The PDK used here is IHP SG13G2 with a modified .lib file: the timing, capacitance and power values were changed, while the .lef, .gds and wire RC files are unchanged. All results below are for the modified .lib, and differ from what the original PDK gives.

===== src/rtl/drop_release_timer_if.sv =====
// Handshake/status bundle between the drop controller and the release timer.
interface drop_release_timer_if;
    logic        start;
    logic [15:0] t_in;
    logic        drop_en;
    logic        abort;
    logic        busy;
    logic [15:0] t_remaining;
    logic        drop_activated;
    logic        done;

    modport master (
        output start, t_in, drop_en, abort,
        input  busy, t_remaining, drop_activated, done
    );

    modport slave (
        input  start, t_in, drop_en, abort,
        output busy, t_remaining, drop_activated, done
    );
endinterface


===== src/rtl/drop_release_timer.sv =====
// Counts the 8.8 fall time down in prescaled ticks, then pulses the drop
// release for HOLD_CYCLES cycles while the drop is enabled.
module drop_release_timer #(
    parameter int PRESCALE    = 4,
    parameter int HOLD_CYCLES = 3
) (
    input  logic                 clk,
    input  logic                 rst_n,
    drop_release_timer_if.slave  io
);
    localparam int PW = (PRESCALE > 1) ? $clog2(PRESCALE) : 1;
    localparam int HW = (HOLD_CYCLES > 1) ? $clog2(HOLD_CYCLES) : 1;
    localparam logic [PW-1:0] PRE_LAST  = PW'(PRESCALE - 1);
    localparam logic [HW-1:0] HOLD_LAST = HW'(HOLD_CYCLES - 1);

    typedef enum logic [1:0] {
        S_IDLE    = 2'd0,
        S_COUNT   = 2'd1,
        S_WAIT_EN = 2'd2,
        S_DROP    = 2'd3
    } state_t;

    state_t        state_q, state_d;
    logic [15:0]   cnt_q, cnt_d;
    logic [PW-1:0] pre_q, pre_d;
    logic [HW-1:0] hold_q, hold_d;
    logic          done_q, done_d;

    always_ff @(posedge clk or negedge rst_n) begin
        if (!rst_n) begin
            state_q <= S_IDLE;
            cnt_q   <= '0;
            pre_q   <= '0;
            hold_q  <= '0;
            done_q  <= 1'b0;
        end else begin
            state_q <= state_d;
            cnt_q   <= cnt_d;
            pre_q   <= pre_d;
            hold_q  <= hold_d;
            done_q  <= done_d;
        end
    end

    always_comb begin
        state_d = state_q;
        cnt_d   = cnt_q;
        pre_d   = pre_q;
        hold_d  = hold_q;
        done_d  = 1'b0;
        // Abort is checked first everywhere so it always wins over start or expiry.
        if (io.abort && state_q != S_IDLE) begin
            state_d = S_IDLE;
            cnt_d   = '0;
            pre_d   = '0;
            hold_d  = '0;
        end else begin
            case (state_q)
                S_IDLE: begin
                    if (io.start && !io.abort) begin
                        state_d = S_COUNT;
                        cnt_d   = io.t_in;
                        pre_d   = '0;
                        hold_d  = '0;
                    end
                end
                S_COUNT: begin
                    if (cnt_q == 16'd0) begin
                        pre_d   = '0;
                        hold_d  = '0;
                        state_d = io.drop_en ? S_DROP : S_WAIT_EN;
                    end else if (pre_q == PRE_LAST) begin
                        pre_d = '0;
                        cnt_d = cnt_q - 16'd1;
                    end else begin
                        pre_d = pre_q + 1'b1;
                    end
                end
                S_WAIT_EN: begin
                    if (io.drop_en) begin
                        state_d = S_DROP;
                        hold_d  = '0;
                    end
                end
                S_DROP: begin
                    // drop_en is deliberately ignored here: a started release always completes.
                    if (hold_q == HOLD_LAST) begin
                        state_d = S_IDLE;
                        hold_d  = '0;
                        done_d  = 1'b1;
                    end else begin
                        hold_d = hold_q + 1'b1;
                    end
                end
                default: state_d = S_IDLE;
            endcase
        end
    end

    assign io.busy           = (state_q != S_IDLE);
    assign io.drop_activated = (state_q == S_DROP);
    assign io.t_remaining    = cnt_q;
    assign io.done           = done_q;
endmodule


===== src/flat_wrapper.sv =====
// flat-port wrapper written by rule: the top's interface ports become plain ports
module drop_release_timer_flat 
#(
    parameter int PRESCALE    = 4,
    parameter int HOLD_CYCLES = 3
)
  (clk, rst_n, io_start, io_t_in, io_drop_en, io_abort, io_busy, io_t_remaining, io_drop_activated, io_done);
  drop_release_timer_if io_i ();
  input  logic clk;
  input  logic rst_n;
  input wire logic [$bits(io_i.start)-1:0] io_start;
  input wire logic [$bits(io_i.t_in)-1:0] io_t_in;
  input wire logic [$bits(io_i.drop_en)-1:0] io_drop_en;
  input wire logic [$bits(io_i.abort)-1:0] io_abort;
  output wire logic [$bits(io_i.busy)-1:0] io_busy;
  output wire logic [$bits(io_i.t_remaining)-1:0] io_t_remaining;
  output wire logic [$bits(io_i.drop_activated)-1:0] io_drop_activated;
  output wire logic [$bits(io_i.done)-1:0] io_done;
  assign io_i.start = io_start;
  assign io_i.t_in = io_t_in;
  assign io_i.drop_en = io_drop_en;
  assign io_i.abort = io_abort;
  assign io_busy = io_i.busy;
  assign io_t_remaining = io_i.t_remaining;
  assign io_drop_activated = io_i.drop_activated;
  assign io_done = io_i.done;
  drop_release_timer #(.PRESCALE(PRESCALE), .HOLD_CYCLES(HOLD_CYCLES)) u_core (.clk(clk), .rst_n(rst_n), .io(io_i));
endmodule

===== config.mk =====
export PLATFORM = ihp-sg13g2
export DESIGN_NAME = drop_release_timer_flat
export DESIGN_NICKNAME = d
export VERILOG_FILES = /design/src/rtl/drop_release_timer_if.sv /design/src/rtl/drop_release_timer.sv /design/src/flat_wrapper.sv
export SDC_FILE = /design/constraint.sdc
export NUM_CORES = 1
export LEC_CHECK = 0
export BUFFER_PORTS_ARGS = -buffer_cell sg13g2_buf_2
export CAP_MARGIN = 25
export CORE_MARGIN = 24
export CORE_UTILIZATION = 45
export DETAILED_ROUTE_END_ITERATION = 10
export GPL_ROUTABILITY_DRIVEN = 0
export GPL_TIMING_DRIVEN = 1
export LIB_FILES = /design/modified/sg13g2_stdcell_typ_1p20V_25C.lib
export PLACE_DENSITY = 0.69
export SYNTH_ARGS = -nofsm -noshare
export SYNTH_HDL_FRONTEND = slang
export SYNTH_SLANG_ARGS = --single-unit

===== constraint.sdc =====
create_clock -name clk -period 2.5 [get_ports clk]
set_input_delay 0.375 -clock clk [delete_from_list [all_inputs] [get_ports clk]]
set_output_delay 0.375 -clock clk [all_outputs]
set_load 0.005 [all_outputs]

===== ihp-sg13g2_excerpts/config.mk =====
# Some lines of ihp-sg13g2/config.mk
# The design's config.mk overrides what is set with ?=.
export DONT_USE_CELLS += \
sg13g2_lgcp_1 \
sg13g2_sighold \
sg13g2_slgcp_1 \
sg13g2_dfrbp_2
export MIN_ROUTING_LAYER    ?= Metal2
export MAX_ROUTING_LAYER    ?= Metal5

===== ihp-sg13g2_excerpts/tech.lef =====
# Some lines of ihp-sg13g2/lef/sg13g2_tech.lef
LAYER Metal2
  TYPE ROUTING ;
  DIRECTION VERTICAL ;
  PITCH 0.48 ;
  WIDTH 0.20 ;
END Metal2
LAYER Metal3
  TYPE ROUTING ;
  DIRECTION HORIZONTAL ;
  PITCH 0.42 ;
  WIDTH 0.20 ;
END Metal3
LAYER Metal4
  TYPE ROUTING ;
  DIRECTION VERTICAL ;
  PITCH 0.48 ;
  WIDTH 0.20 ;
END Metal4
LAYER Metal5
  TYPE ROUTING ;
  DIRECTION HORIZONTAL ;
  PITCH 0.42 ;
  WIDTH 0.20 ;
END Metal5
# Some lines of ihp-sg13g2/lef/sg13g2_stdcell.lef
SITE CoreSite
  CLASS CORE ;
  SIZE 0.48 BY 3.78 ;
END CoreSite

===== ihp-sg13g2_excerpts/setRC.tcl =====
# Some lines of ihp-sg13g2/setRC.tcl
# Resistance in kohm and capacitance in pF, per um of wire. Final timing uses extracted values instead.
set_layer_rc -layer Metal2 -resistance 2.53519E-03 -capacitance 1.69121E-04
set_layer_rc -layer Metal3 -resistance 1.54329E-03 -capacitance 1.82832E-04
set_layer_rc -layer Metal4 -resistance 6.31424E-04 -capacitance 1.66454E-04
set_layer_rc -layer Metal5 -resistance 6.84051E-04 -capacitance 8.57431E-05
set_wire_rc -signal -resistance 2.07259E-03 -capacitance 1.73072E-04
set_wire_rc -clock -resistance 2.48603E-03 -capacitance 1.44812E-04

===== ihp-sg13g2_excerpts/modified/cells.lib =====
/* modified .lib: these are not the original PDK's values */
/* An excerpt, not the whole library; the values are the modified ones that the flow read. It holds,
   for a selection of cell families, the type with the most total area after synthesis of the first
   run. Some cells of the worst setup path after layout of the first run are included. Delay tables
   are given for some arcs of that path, cut to the rows and columns near its slews and loads. Of an
   arc's conditions, only those that set its delay on the path are kept. The other tables are
   samples, cut to their first index points. Other cells, attributes and tables are omitted. */
/* /design/modified/sg13g2_stdcell_typ_1p20V_25C.lib (modified) */
library (sg13g2_stdcell_typ_1p20V_25C) {
  delay_model : table_lookup;
  capacitive_load_unit (1,pf);
  leakage_power_unit : "1pW";
  time_unit : "1ns";
  voltage_unit : "1V";
  nom_voltage : 1.2;
  power_lut_template (POWER_7x7ds1) {
    variable_1 : input_transition_time;
    variable_2 : total_output_net_capacitance;
  }
  lu_table_template (TIMING_DELAY_7x7ds1) {
    variable_1 : input_net_transition;
    variable_2 : total_output_net_capacitance;
  }
  power_lut_template (passive_POWER_7x1ds1) {
    variable_1 : input_transition_time;
  }
  cell (sg13g2_a21o_1) {
    area : 12.7008;
    pin (X) {
      direction : "output";
      function : "((A1*A2)+B1)";
      timing () {
        related_pin : "A1";
        timing_sense : positive_unate;
        timing_type : combinational;
        when : "!B1";
        cell_fall (TIMING_DELAY_7x7ds1) {
          index_1 ("0.0966, 0.174");
          index_2 ("0.001, 0.0234");
          values ( \
            "0.201158, 0.307279", \
            "0.234305, 0.343334" \
          );
        }
      }
    }
    pin (A1) {
      direction : "input";
      capacitance : 0.00282628;
    }
    pin (A2) {
      direction : "input";
      capacitance : 0.00291963;
    }
    pin (B1) {
      direction : "input";
      capacitance : 0.0027369;
    }
  }
  cell (sg13g2_a21oi_1) {
    area : 9.072;
    cell_leakage_power : 91.5816;
    pin (Y) {
      direction : "output";
      function : "!((A1*A2)+B1)";
      internal_power () {
        related_pin : "B1";
        rise_power (POWER_7x7ds1) {
          index_1 ("0.0186, 0.0966, 0.174");
          index_2 ("0.001, 0.0234, 0.039");
          values ( \
            "0.00222683, 0.00267113, 0.00263014", \
            "0.0021678, 0.00242401, 0.0024717", \
            "0.00232072, 0.002348, 0.00240708" \
          );
        }
      }
    }
    pin (A1) {
      direction : "input";
      capacitance : 0.00313448;
    }
    pin (A2) {
      direction : "input";
      capacitance : 0.00317147;
    }
    pin (B1) {
      direction : "input";
      capacitance : 0.00299342;
    }
  }
  cell (sg13g2_and3_1) {
    area : 12.7008;
    cell_leakage_power : 99.7302;
    pin (X) {
      direction : "output";
      function : "(A*B*C)";
      timing () {
        related_pin : "C";
        timing_sense : positive_unate;
        timing_type : combinational;
        cell_fall (TIMING_DELAY_7x7ds1) {
          index_1 ("0.0186, 0.0966, 0.174");
          index_2 ("0.001, 0.0234, 0.039, 0.0648");
          values ( \
            "0.0857148, 0.158482, 0.202327, 0.274033", \
            "0.133422, 0.20708, 0.251095, 0.322838", \
            "0.165753, 0.241116, 0.285232, 0.35706" \
          );
        }
      }
    }
    pin (A) {
      direction : "input";
      capacitance : 0.00276393;
    }
    pin (B) {
      direction : "input";
      capacitance : 0.00274071;
    }
    pin (C) {
      direction : "input";
      capacitance : 0.0027495;
    }
  }
  cell (sg13g2_and4_1) {
    area : 14.5152;
    pin (X) {
      direction : "output";
      function : "(A*B*C*D)";
      timing () {
        related_pin : "A";
        timing_sense : positive_unate;
        timing_type : combinational;
        cell_rise (TIMING_DELAY_7x7ds1) {
          index_1 ("0.3294, 0.6408");
          index_2 ("0.0234, 0.039, 0.0648");
          values ( \
            "0.362075, 0.419141, 0.509611", \
            "0.435769, 0.49274, 0.582597" \
          );
        }
      }
    }
    pin (A) {
      direction : "input";
      capacitance : 0.00258305;
    }
    pin (B) {
      direction : "input";
      capacitance : 0.00272041;
    }
    pin (C) {
      direction : "input";
      capacitance : 0.0027154;
    }
    pin (D) {
      direction : "input";
      capacitance : 0.00272407;
    }
  }
  cell (sg13g2_buf_1) {
    area : 7.2576;
    cell_leakage_power : 59.5712;
    pin (X) {
      direction : "output";
      function : "A";
      timing () {
        related_pin : "A";
        timing_sense : positive_unate;
        timing_type : combinational;
        cell_fall (TIMING_DELAY_7x7ds1) {
          index_1 ("0.0966, 0.174, 0.3294");
          index_2 ("0.0234, 0.039, 0.0648");
          values ( \
            "0.189041, 0.235523, 0.311918", \
            "0.217407, 0.264034, 0.340633", \
            "0.258803, 0.305304, 0.381988" \
          );
        }
      }
    }
    pin (A) {
      direction : "input";
      capacitance : 0.00203705;
    }
  }
  cell (sg13g2_dfrbpq_1) {
    area : 48.9888;
    cell_leakage_power : 408.413;
    pin (Q) {
      direction : "output";
      function : "IQ";
      timing () {
        related_pin : "CLK";
        timing_sense : non_unate;
        timing_type : rising_edge;
        cell_fall (TIMING_DELAY_7x7ds1) {
          index_1 ("0.0186, 0.0966");
          index_2 ("0.0234, 0.039, 0.0648");
          values ( \
            "0.280218, 0.3266, 0.403151", \
            "0.330783, 0.377348, 0.453859" \
          );
        }
      }
    }
    pin (CLK) {
      direction : "input";
      capacitance : 0.00276968;
      internal_power () {
        rise_power (passive_POWER_7x1ds1) {
          index_1 ("0.0186, 0.0966");
          values ( \
            "0.0128143, 0.0123662" \
          );
        }
      }
    }
    pin (D) {
      direction : "input";
      capacitance : 0.00141962;
    }
    pin (RESET_B) {
      direction : "input";
      capacitance : 0.00508666;
    }
    ff (IQ,IQN) {
      clear : "RESET_B'";
      clocked_on : "CLK";
      next_state : "D";
    }
  }
  cell (sg13g2_inv_1) {
    area : 5.4432;
    cell_leakage_power : 56.0728;
    pin (Y) {
      direction : "output";
      function : "!(A)";
      timing () {
        related_pin : "A";
        timing_sense : negative_unate;
        timing_type : combinational;
        cell_rise (TIMING_DELAY_7x7ds1) {
          index_1 ("0.0186, 0.0966");
          index_2 ("0.001, 0.0234, 0.039");
          values ( \
            "0.0283793, 0.117158, 0.176829", \
            "0.0549701, 0.175783, 0.237832" \
          );
        }
      }
    }
    pin (A) {
      direction : "input";
      capacitance : 0.00229396;
    }
  }
  cell (sg13g2_mux2_1) {
    area : 18.144;
    cell_leakage_power : 133.023;
    pin (X) {
      direction : "output";
      function : "(!S*A0)+(S*A1)";
      timing () {
        related_pin : "A0";
        timing_sense : positive_unate;
        timing_type : combinational;
        cell_rise (TIMING_DELAY_7x7ds1) {
          index_1 ("0.0186, 0.0966, 0.174");
          index_2 ("0.001, 0.0234");
          values ( \
            "0.0839835, 0.159055", \
            "0.121735, 0.19716", \
            "0.147425, 0.2238" \
          );
        }
      }
    }
    pin (A0) {
      direction : "input";
      capacitance : 0.00233566;
    }
    pin (A1) {
      direction : "input";
      capacitance : 0.00242307;
    }
    pin (S) {
      direction : "input";
      capacitance : 0.00424226;
    }
  }
  cell (sg13g2_nand2_1) {
    area : 7.2576;
    cell_leakage_power : 38.9979;
    pin (Y) {
      direction : "output";
      function : "!(A*B)";
    }
    pin (A) {
      direction : "input";
      capacitance : 0.0023376;
    }
    pin (B) {
      direction : "input";
      capacitance : 0.00241228;
    }
  }
  cell (sg13g2_nand3_1) {
    area : 9.072;
    pin (Y) {
      direction : "output";
      function : "!(A*B*C)";
      timing () {
        related_pin : "B";
        timing_sense : negative_unate;
        timing_type : combinational;
        cell_fall (TIMING_DELAY_7x7ds1) {
          index_1 ("0.0966, 0.174");
          index_2 ("0.001, 0.0234, 0.039");
          values ( \
            "0.131639, 0.370288, 0.525448", \
            "0.160085, 0.422654, 0.580524" \
          );
        }
      }
    }
    pin (A) {
      direction : "input";
      capacitance : 0.00233261;
    }
    pin (B) {
      direction : "input";
      capacitance : 0.00243769;
    }
    pin (C) {
      direction : "input";
      capacitance : 0.00241313;
    }
  }
  cell (sg13g2_nor2_1) {
    area : 7.2576;
    cell_leakage_power : 47.2664;
    pin (Y) {
      direction : "output";
      function : "!(A+B)";
    }
    pin (A) {
      direction : "input";
      capacitance : 0.00370963;
    }
    pin (B) {
      direction : "input";
      capacitance : 0.00356125;
    }
  }
  cell (sg13g2_nor4_2) {
    area : 21.7728;
    pin (Y) {
      direction : "output";
      function : "!(A+B+C+D)";
      timing () {
        related_pin : "A";
        timing_sense : negative_unate;
        timing_type : combinational;
        cell_rise (TIMING_DELAY_7x7ds1) {
          index_1 ("0.0966, 0.174");
          index_2 ("0.001, 0.0468");
          values ( \
            "0.19679, 0.593453", \
            "0.220772, 0.621582" \
          );
        }
      }
    }
    pin (A) {
      direction : "input";
      capacitance : 0.00702583;
    }
    pin (B) {
      direction : "input";
      capacitance : 0.00697494;
    }
    pin (C) {
      direction : "input";
      capacitance : 0.00691991;
    }
    pin (D) {
      direction : "input";
      capacitance : 0.00675144;
    }
  }
  cell (sg13g2_o21ai_1) {
    area : 9.072;
    cell_leakage_power : 92.4472;
    pin (Y) {
      direction : "output";
      function : "!((A1+A2)*B1)";
      timing () {
        related_pin : "A1";
        timing_sense : negative_unate;
        timing_type : combinational;
        cell_rise (TIMING_DELAY_7x7ds1) {
          index_1 ("0.0186, 0.0966");
          index_2 ("0.001, 0.0234, 0.039");
          values ( \
            "0.0969202, 0.324259, 0.479927", \
            "0.138255, 0.371246, 0.527324" \
          );
        }
      }
      internal_power () {
        related_pin : "B1";
        rise_power (POWER_7x7ds1) {
          index_1 ("0.0186, 0.0966, 0.174");
          index_2 ("0.001, 0.0234, 0.039");
          values ( \
            "0.0017434, 0.00227209, 0.00226424", \
            "0.00158552, 0.00202911, 0.00206923", \
            "0.00173816, 0.0018802, 0.00202057" \
          );
        }
      }
    }
    pin (A1) {
      direction : "input";
      capacitance : 0.00384357;
    }
    pin (A2) {
      direction : "input";
      capacitance : 0.00380828;
    }
    pin (B1) {
      direction : "input";
      capacitance : 0.00365898;
    }
  }
  cell (sg13g2_or4_1) {
    area : 14.5152;
    cell_leakage_power : 125.35;
    pin (X) {
      direction : "output";
      function : "(A+B+C+D)";
      timing () {
        related_pin : "A";
        timing_sense : positive_unate;
        timing_type : combinational;
        cell_rise (TIMING_DELAY_7x7ds1) {
          index_1 ("0.0186, 0.0966");
          index_2 ("0.001, 0.0234");
          values ( \
            "0.0722785, 0.146794", \
            "0.118374, 0.192726" \
          );
        }
      }
    }
    pin (A) {
      direction : "input";
      capacitance : 0.00318306;
    }
    pin (B) {
      direction : "input";
      capacitance : 0.00307149;
    }
    pin (C) {
      direction : "input";
      capacitance : 0.0030312;
    }
    pin (D) {
      direction : "input";
      capacitance : 0.00293022;
    }
  }
}

(results with the modified .lib)
# The excerpt's cells in the synthesized netlist of the first run
[synth_cells_by_type]
columns = ["cell", "n", "total_area_um2"]
rows = [
  ["dfrbpq_1", 23, 1126.7],
  ["o21ai_1", 23, 208.7],
  ["a21oi_1", 20, 181.4],
  ["a21o_1", 13, 165.1],
  ["nand2_1", 18, 130.6],
  ["nor2_1", 12, 87.1],
  ["inv_1", 14, 76.2],
  ["mux2_1", 4, 72.6],
  ["nand3_1", 8, 72.6],
  ["buf_1", 9, 65.3],
  ["and3_1", 4, 50.8],
  ["nor4_2", 1, 21.8],
  ["and4_1", 1, 14.5],
  ["or4_1", 1, 14.5],
  ["types not in the excerpt (10)", 35, 364.4],
  ["all cells", 186, 2652.3],
]

# Cell delays on the worst setup path of the routed design of the first run
# With extracted wires. A load is pins plus wire; the timer also models wire resistance, so a delay can differ from the table's value at that load.
[layout_launch]
kind = "reg2reg"
launch_clk_at_ns = 0.2528
[layout_path_arcs]
columns = ["cell", "pins", "edge_in_out", "wire_delay_in_ns", "input_transition_ns", "output_load_pF", "cell_delay_ns", "t_out_ns"]
rows = [
  ["dfrbpq_1", "CLK->Q", "rise->fall", 0.0000, 0.0539, 0.0389, 0.3489, 0.6017],
  ["nor4_2", "A->Y", "fall->rise", 0.0005, 0.1663, 0.0274, 0.4485, 1.0508],
  ["and4_1", "A->X", "rise->rise", 0.0005, 0.4052, 0.0260, 0.3896, 1.4409],
  ["nand3_1", "B->Y", "rise->fall", 0.0001, 0.1583, 0.0054, 0.2054, 1.6463],
  ["buf_1", "A->X", "fall->fall", 0.0000, 0.1886, 0.0259, 0.2284, 1.8748],
  ["and3_1", "C->X", "fall->fall", 0.0002, 0.1166, 0.0350, 0.2483, 2.1233],
  ["a21o_1", "A1->X", "fall->fall", 0.0004, 0.1431, 0.0038, 0.2345, 2.3582],
]
[layout_capture]
arrival_time_ns = 2.3582
required_ns = 2.6021
setup_slack_ns = 0.2439

(results with the modified .lib)
==> run summary, run 1 <==
The run finished with clean final reports. The vertical die dimension works out to 125 um. The overall die width works out to 125 um. When the netlist entered floorplanning its net count stood at 207.

The core occupancy in the finished layout came out at 0.571. Clock tree synthesis selected as its root buffer the cell buf_4. The later pin in the worst-skew pair is clocked with a latency of 0.26 ns. For the well-tap cell count, the log shows 0. The logs give 0.00568 ns for the worst clock skew on the final layout and 0 for the post-cts sizing count. Total overflow reported by the global router: 0.

The number of slew-limit violations in the final report was 0; the cell count of the worst reg-to-reg path was 6. The placeable core area is 5480 um^2. The maximum number of pins on one net before global-route repair is 9, and the number of levels the H-tree was split into is 2. For the sequential area share after synthesis, the log shows 0.425. The share of the clock period used by the worst path after layout works out to 0.902. Hold timing on the final database bottoms out at a slack of 0.391 ns. In the final design database the tool counted 260 nets. IR analysis of the VDD net gives a maximum drop of 3.47 mV. The routed design could run at a clock period as short as 2.26 ns.

The logs give 145 nW for the reported leakage power and 2650 um^2 for the summed instance area of the synthesized netlist. The number of violations reported at the end of detailed-routing iteration 0 is 119. The cell type contributing the most total cell area after synthesis was dfrbpq_1. At the placement stage, the worst setup path has a slack of 0.281 ns.

The worst hold path class is in -> async. For the max-capacitance violation count, the log shows 0. Buffers inserted to repair hold after CTS numbered 0. The initial core utilization was 0.484; the clock-pin transition on the worst setup and hold timing paths was 0.06 ns. In the final layout, the multi-input gates occupy 1360 um^2. The count of nets left with antenna violations once routing finished came out at 0.

In the synthesized netlist the dominant register cell turns out to be dfrbpq_1. In this run the count of I/O pins placed on the die edge is 40. For the count of distinct cell types in the synthesized netlist, the log shows 24. The detailed-route wire length per cell was 25.4 um; the number of core rows was 19.

The final route contains 1497 vias. The cell area after placement is 3040 um^2, and the iteration count of the initial detailed-routing pass is 4. By area the synthesized netlist is led by dfrbpq_1, o21ai_1, a21oi_1.

The number of hold-slack violations in the final timing report is 0, and the number of global-route vias before repair is 1485. The critical path capture point type was a flip-flop. The area share of the largest cell type after synthesis was 0.425; the fraction of final layout cells with drive strength greater than 1 was 0.202.

Synthesis produced a netlist whose cell count is 186. The area growth from synthesis to final layout works out to 18.0%. After detailed routing, the number of vias per cell comes to 6.29. At the pin with the least slew margin, the transition time is 0.480 ns. In this run the tool buffered the top-level ports with 39 buffer cells.

For the max-fanout violation count, the log shows 0. The CTS sink count came out at 23. For the floorplan die area, the log shows 15600 um^2. In this run the worst path has a maximum fanout of 8. The total global-route track usage is 0.0539, and the number of inserted diodes is 0. The type of the worst setup path was reg -> reg. The final wirelength is 6.04 mm.

The ratio of total power to cell area is 358 nW/um^2. The detailed-placement wirelength estimate is 4.87 mm, and the initial antenna violation count is 0. The final worst-path setup slack was 0.244 ns. Setup repair after global routing left no endpoint under its margin.

At the worst endpoint, the required time is 2.60 ns. The total number of yosys warnings was 1. For the register area, the log shows 1130 um^2.

The fmax is 443 MHz, and the number of buffers created by CTS is 5. Setup violations remaining at the end of the flow were counted as 0. The setup fix buffers added after clock tree synthesis was 0.

TritonCTS built the clock tree. The tools report the post-detailed-route DRC marker count as 0. The tools report the global-route wire length before repair as 9.44 mm. The number of buffers on the longest clock path was 2; the setup total negative slack was 0 ns. The filler cell count came out at 317. The worst-case headroom to the max-slew limit was 0.809. The mean cell area of the mapped netlist was 14.3 um^2; the post-layout instance area was 3130 um^2. Synthesis inferred 23 register bits. The worst setup path is launched from a flip-flop. The critical path data arrival time is 2.36 ns.
-- report_power, final --
| part | internal (mW) | switching (mW) |
|---|---|---|
| clock network | 0.114 | 0.0764 |
| registers | 0.656 | 0.0432 |
| logic | 0.114 | 0.116 |
-- registers in the layout, indices dropped and copies added, names as in the netlist --
| name | count |
|---|---|
| u_core.io.done | 1 |
| u_core.pre_q | 2 |
| u_core.hold_q | 2 |
| u_core.state_q | 2 |
| u_core.io.t_remaining | 16 |
-- logic make-up (layout without fill, tap and decap cells) --
family | Yosys count | in the layout | share of synthesized area
AO/OA/AOI/OAI | 65 | 65 | 0.246
multiplexers | 4 | 4 | 0.0274
AND/OR/NAND/NOR | 70 | 70 | 0.239
buffers and inverters | 24 | 76 | 0.0623
flip-flops | 23 | 23 | 0.425
-- worst paths after layout --
check	start	to	slack, ns
min	rst_n	u_core.io.t_remaining[10]	0.39
max reg2reg	u_core.io.t_remaining[0]	u_core.io.t_remaining[5]	0.24
min reg2reg	u_core.hold_q[1]	u_core.hold_q[1]	0.45
max	u_core.io.t_remaining[0]	u_core.io.t_remaining[5]	0.24
min in group clk	io_abort	u_core.io.done	0.40
max in group asynchronous	rst_n	u_core.state_q[0]	1.44
-- synth_stat cells (3+ instances only) --
cell type	number
o21ai_1	23
inv_1	14
a21o_1	13
and3_1	4
nand3_1	8
nand2b_1	3
a21oi_1	20
mux2_1	4
nor3_1	8
buf_1	9
and2_1	4
nand2_1	18
nor2_1	12
nor4_1	6
a22oi_1	9
dfrbpq_1	23
-- layout make-up --
type / instances / area share
Sequential cell: 23 / 0.360
Inverter: 14 / 0.0243
Timing Repair Buffer: 56 / 0.153
Multi-Input combinational cell: 139 / 0.435
Clock buffer: 6 / 0.0278
-- per-stage QoR --
step | cells | power, mW
2_1_floorplan | 186 | 0.838
4_1_cts | 238 | 1.13
5_1_grt | 238 | 1.17
3_3_place_gp | 232 | 0.934
6_report | 238 | 1.12
3_5_place_dp | 232 | 0.939
-- layer usage --
| metal | vias up | global-route usage | part of all wire | wire, um |
|---|---|---|---|---|
| Metal5 | - | 0 | 0 | 0 |
| Metal3 | 30 | 0.0909 | 0.47 | 2810 |
| Metal2 | 681 | 0.129 | 0.51 | 3090 |
| Metal4 | 0 | 0 | 0.023 | 140 |
| Metal1 | 786 | - | - | - |
-- placed cells by master, fill, tap and decap left out --
master,synthesis,layout
o21ai_1,23,23
nor3_1,8,8
a21oi_1,20,20
nand2b_1,3,3
nand4_1,1,1
buf_1,9,16
and2_1,4,4
nor2_1,12,12
dfrbpq_1,23,23
nor2b_1,1,1
buf_2,0,40
inv_1,14,14
a21o_1,13,13
and4_1,1,1
nor4_1,6,6
or4_1,1,1
and3_1,4,4
nor4_2,1,1
a22oi_1,9,9
buf_4,0,6
nand2_1,18,18
mux2_1,4,4
nand3_1,8,8
nor2b_2,1,1
or2_1,1,1
-- worst max-delay path, stage by stage, from the launching register on --
cell and delay (ns):
dfrbpq_1 0.35, nor4_2 0.45, and4_1 0.39, nand3_1 0.21, buf_1 0.23, and3_1 0.25
a21o_1 0.23
Power figures use the tool's default switching activity.
==> inputs of run 2 (changes only) <==
--- a/config.mk
+++ b/config.mk
@@ -7,13 +7,15 @@
 export LEC_CHECK = 0
 export BUFFER_PORTS_ARGS = -buffer_cell sg13g2_buf_2
 export CAP_MARGIN = 25
+export CELL_PAD_IN_SITES_DETAIL_PLACEMENT = 0
+export CELL_PAD_IN_SITES_GLOBAL_PLACEMENT = 1
 export CORE_MARGIN = 24
-export CORE_UTILIZATION = 45
+export CORE_UTILIZATION = 41
 export DETAILED_ROUTE_END_ITERATION = 10
 export GPL_ROUTABILITY_DRIVEN = 0
-export GPL_TIMING_DRIVEN = 1
+export GPL_TIMING_DRIVEN = 0
 export LIB_FILES = /design/modified/sg13g2_stdcell_typ_1p20V_25C.lib
-export PLACE_DENSITY = 0.69
+export PLACE_DENSITY_LB_ADDON = 0.1
 export SYNTH_ARGS = -nofsm -noshare
 export SYNTH_HDL_FRONTEND = slang
 export SYNTH_SLANG_ARGS = --single-unit
(results with the modified .lib)
==> run 2 against run 1 <==
  * Worst hold slack gained 0.039 ns
  * Power increased by 2.8%
  * Flip-flop and latch count unchanged
  * Highest routed layer unchanged
==> run summary, run 2 (synthesis gave the netlist of run 1 again) <==
The fraction of final layout cells with drive strength greater than 1 is 0.206. The logs give 0 for the max-fanout violation count and 6.76 mm for the final wirelength. The count of final setup violators was 0; the largest vdd supply drop was 2.18 mV. The share of the clock period used by the worst path after layout is 0.911, and the final worst-path setup slack is 0.223 ns.

The library cells used most frequently in the layout, excluding fill and tap cells, are buf_2, buf_1, o21ai_1, dfrbpq_1, a21oi_1. The type of the worst setup path is reg -> reg. The register with the most flip-flops in the layout has 16 of them. The clock-pin transition on the worst setup and hold timing paths is 0.06 ns, and the worst-case headroom to the max-slew limit is 0.801.

For the detailed-placement wirelength estimate, the log shows 5.11 mm. The iteration count of the initial detailed-routing pass was 4; the floorplan die area was 16500 um^2. The routed layout has 1578 vias. The initial antenna violation count was 0; the worst-path maximum fanout was 7.

Entering global routing, the biggest net connects 9 pins. Most common cell after layout, fill and taps aside: buf_2. In this run the power density over the cells is 356 nW/um^2. For this run the aggregate overflow at the end of global routing stands at 0.

The critical path capture point type is a flip-flop. Summing all placed instances gives a cell area of 3050 um^2. The clock tree synthesis step divided the H-tree into 2 levels.

From synthesis to final layout, the design area changed by 21.8%. The logs give 1.15 mW for the overall power and 0 for the final antenna-violating net count. The max-capacitance violation count came out at 0. The repair_antennas step left the layout with diodes totalling 0. For this design the static power due to leakage is 169 nW. After detailed routing, the number of vias per cell comes to 6.36.

The run finished with clean final reports. The tools report the total global-route track usage as 0.0569. The total area inside the core boundary comes to 6060 um^2. Timing would allow up to 439 MHz. The count of port buffers added during placement is 38. The overall die width is 128 um, and the critical path data arrival time is 2.37 ns. The run gives 2 as the number of buffers on the longest clock path.

For this block, the initial DRC count from the detailed router was 127. The initial core utilization was 0.438; the number of core rows was 20. The later pin in the worst-skew pair is clocked with a latency of 0.26 ns. The number of buffers created by CTS was 5. Worst hold path class: in -> reg. The tools report the number of hold-slack violations in the final timing report as 0.

OpenSTA, run right after detailed placement, puts the worst setup slack at -0.181 ns. TritonCTS built the clock tree. During I/O placement, the number of pins put on the boundary was 40. The first global-routing pass estimated 10.3 mm of wire.

The detailed-route wire length per cell was 27.2 um. In the final design database the tool counted 270 nets. The number of slew-limit violations in the final report was 0. STA classifies the critical path startpoint as a flip-flop. The clock net in this run drives a total of 23 sinks. The number of global-route vias before repair is 1584, and the vertical die dimension is 128 um. The transition at the pin with the smallest max-transition slack came out at 0.499 ns.

Once layout is done, the placed cells without fillers occupy 3230 um^2. The final critical path time including I/O delays and setup was 2.28 ns; the well-tap cell count was 0. On the final layout, the worst clock skew is 0.00372 ns.

The post-detailed-route DRC marker count came out at 0. The run gives 2.59 ns as the required time at the worst-slack endpoint. Clock tree synthesis selected as its root buffer the cell buf_4.
[run 2: layer usage]
metal	global-route usage	wire length (um)
Metal5	0	0
Metal4	0	223
Metal3	0.0872	2950
Metal2	0.148	3590
[run 2: timing repair]
action	4_1_cts	5_1_grt
setup endpoints to repair	9	15
pin swaps	2	2
setup buffers	4	7
gates resized for setup	0	2
hold buffers	0	0
[run 2: final timing paths]
check | start | end | slack (ns) | depth (start not counted)
worst max-delay path | u_core.io.t_remaining[9] | u_core.io.t_remaining[10] | 0.22 | 7
worst min-delay path | io_start | u_core.state_q[0] | 0.43 | 3
worst max register to register | u_core.io.t_remaining[9] | u_core.io.t_remaining[10] | 0.22 | 7
worst min register to register | u_core.hold_q[1] | u_core.hold_q[1] | 0.46 | 1
max in group asynchronous | rst_n | u_core.io.t_remaining[6] | 1.47 | 3
min in group asynchronous | rst_n | u_core.state_q[1] | 0.58 | 2
[run 2: metrics by stage]
stage,util,setup TNS [ns],hold WS (ns),cells
floorplan,-,0,0.403,186
global placement,0.495,-0.315,0.428,224
detailed placement,0.503,-0.829,0.437,231
CTS,0.522,0,0.423,241
global route,0.533,-0.00366,0.446,248
finish,0.533,0,0.430,248
[run 2: area by class of cell]
type,count,area [um^2]
Sequential cell,23,1130
Fill cell,382,2830
Clock buffer,6,87.1
Buffer,10,88.9
Multi-Input combinational cell,139,1370
Inverter,14,76.2
Timing Repair Buffer,56,479
[run 2: power by group]
group,switching (mW),internal [mW]
registers,0.0396,0.656
logic,0.128,0.129
clock network,0.0843,0.114
total,0.252,0.899
[run 2: critical path, cell delays in order (launching register included)]
cell and delay [ns]:
dfrbpq_1 0.30, nor3_1 0.36, and4_1 0.41, nand3_1 0.18
buf_1 0.25, nand3_1 0.14, buf_1 0.29, o21ai_1 0.17
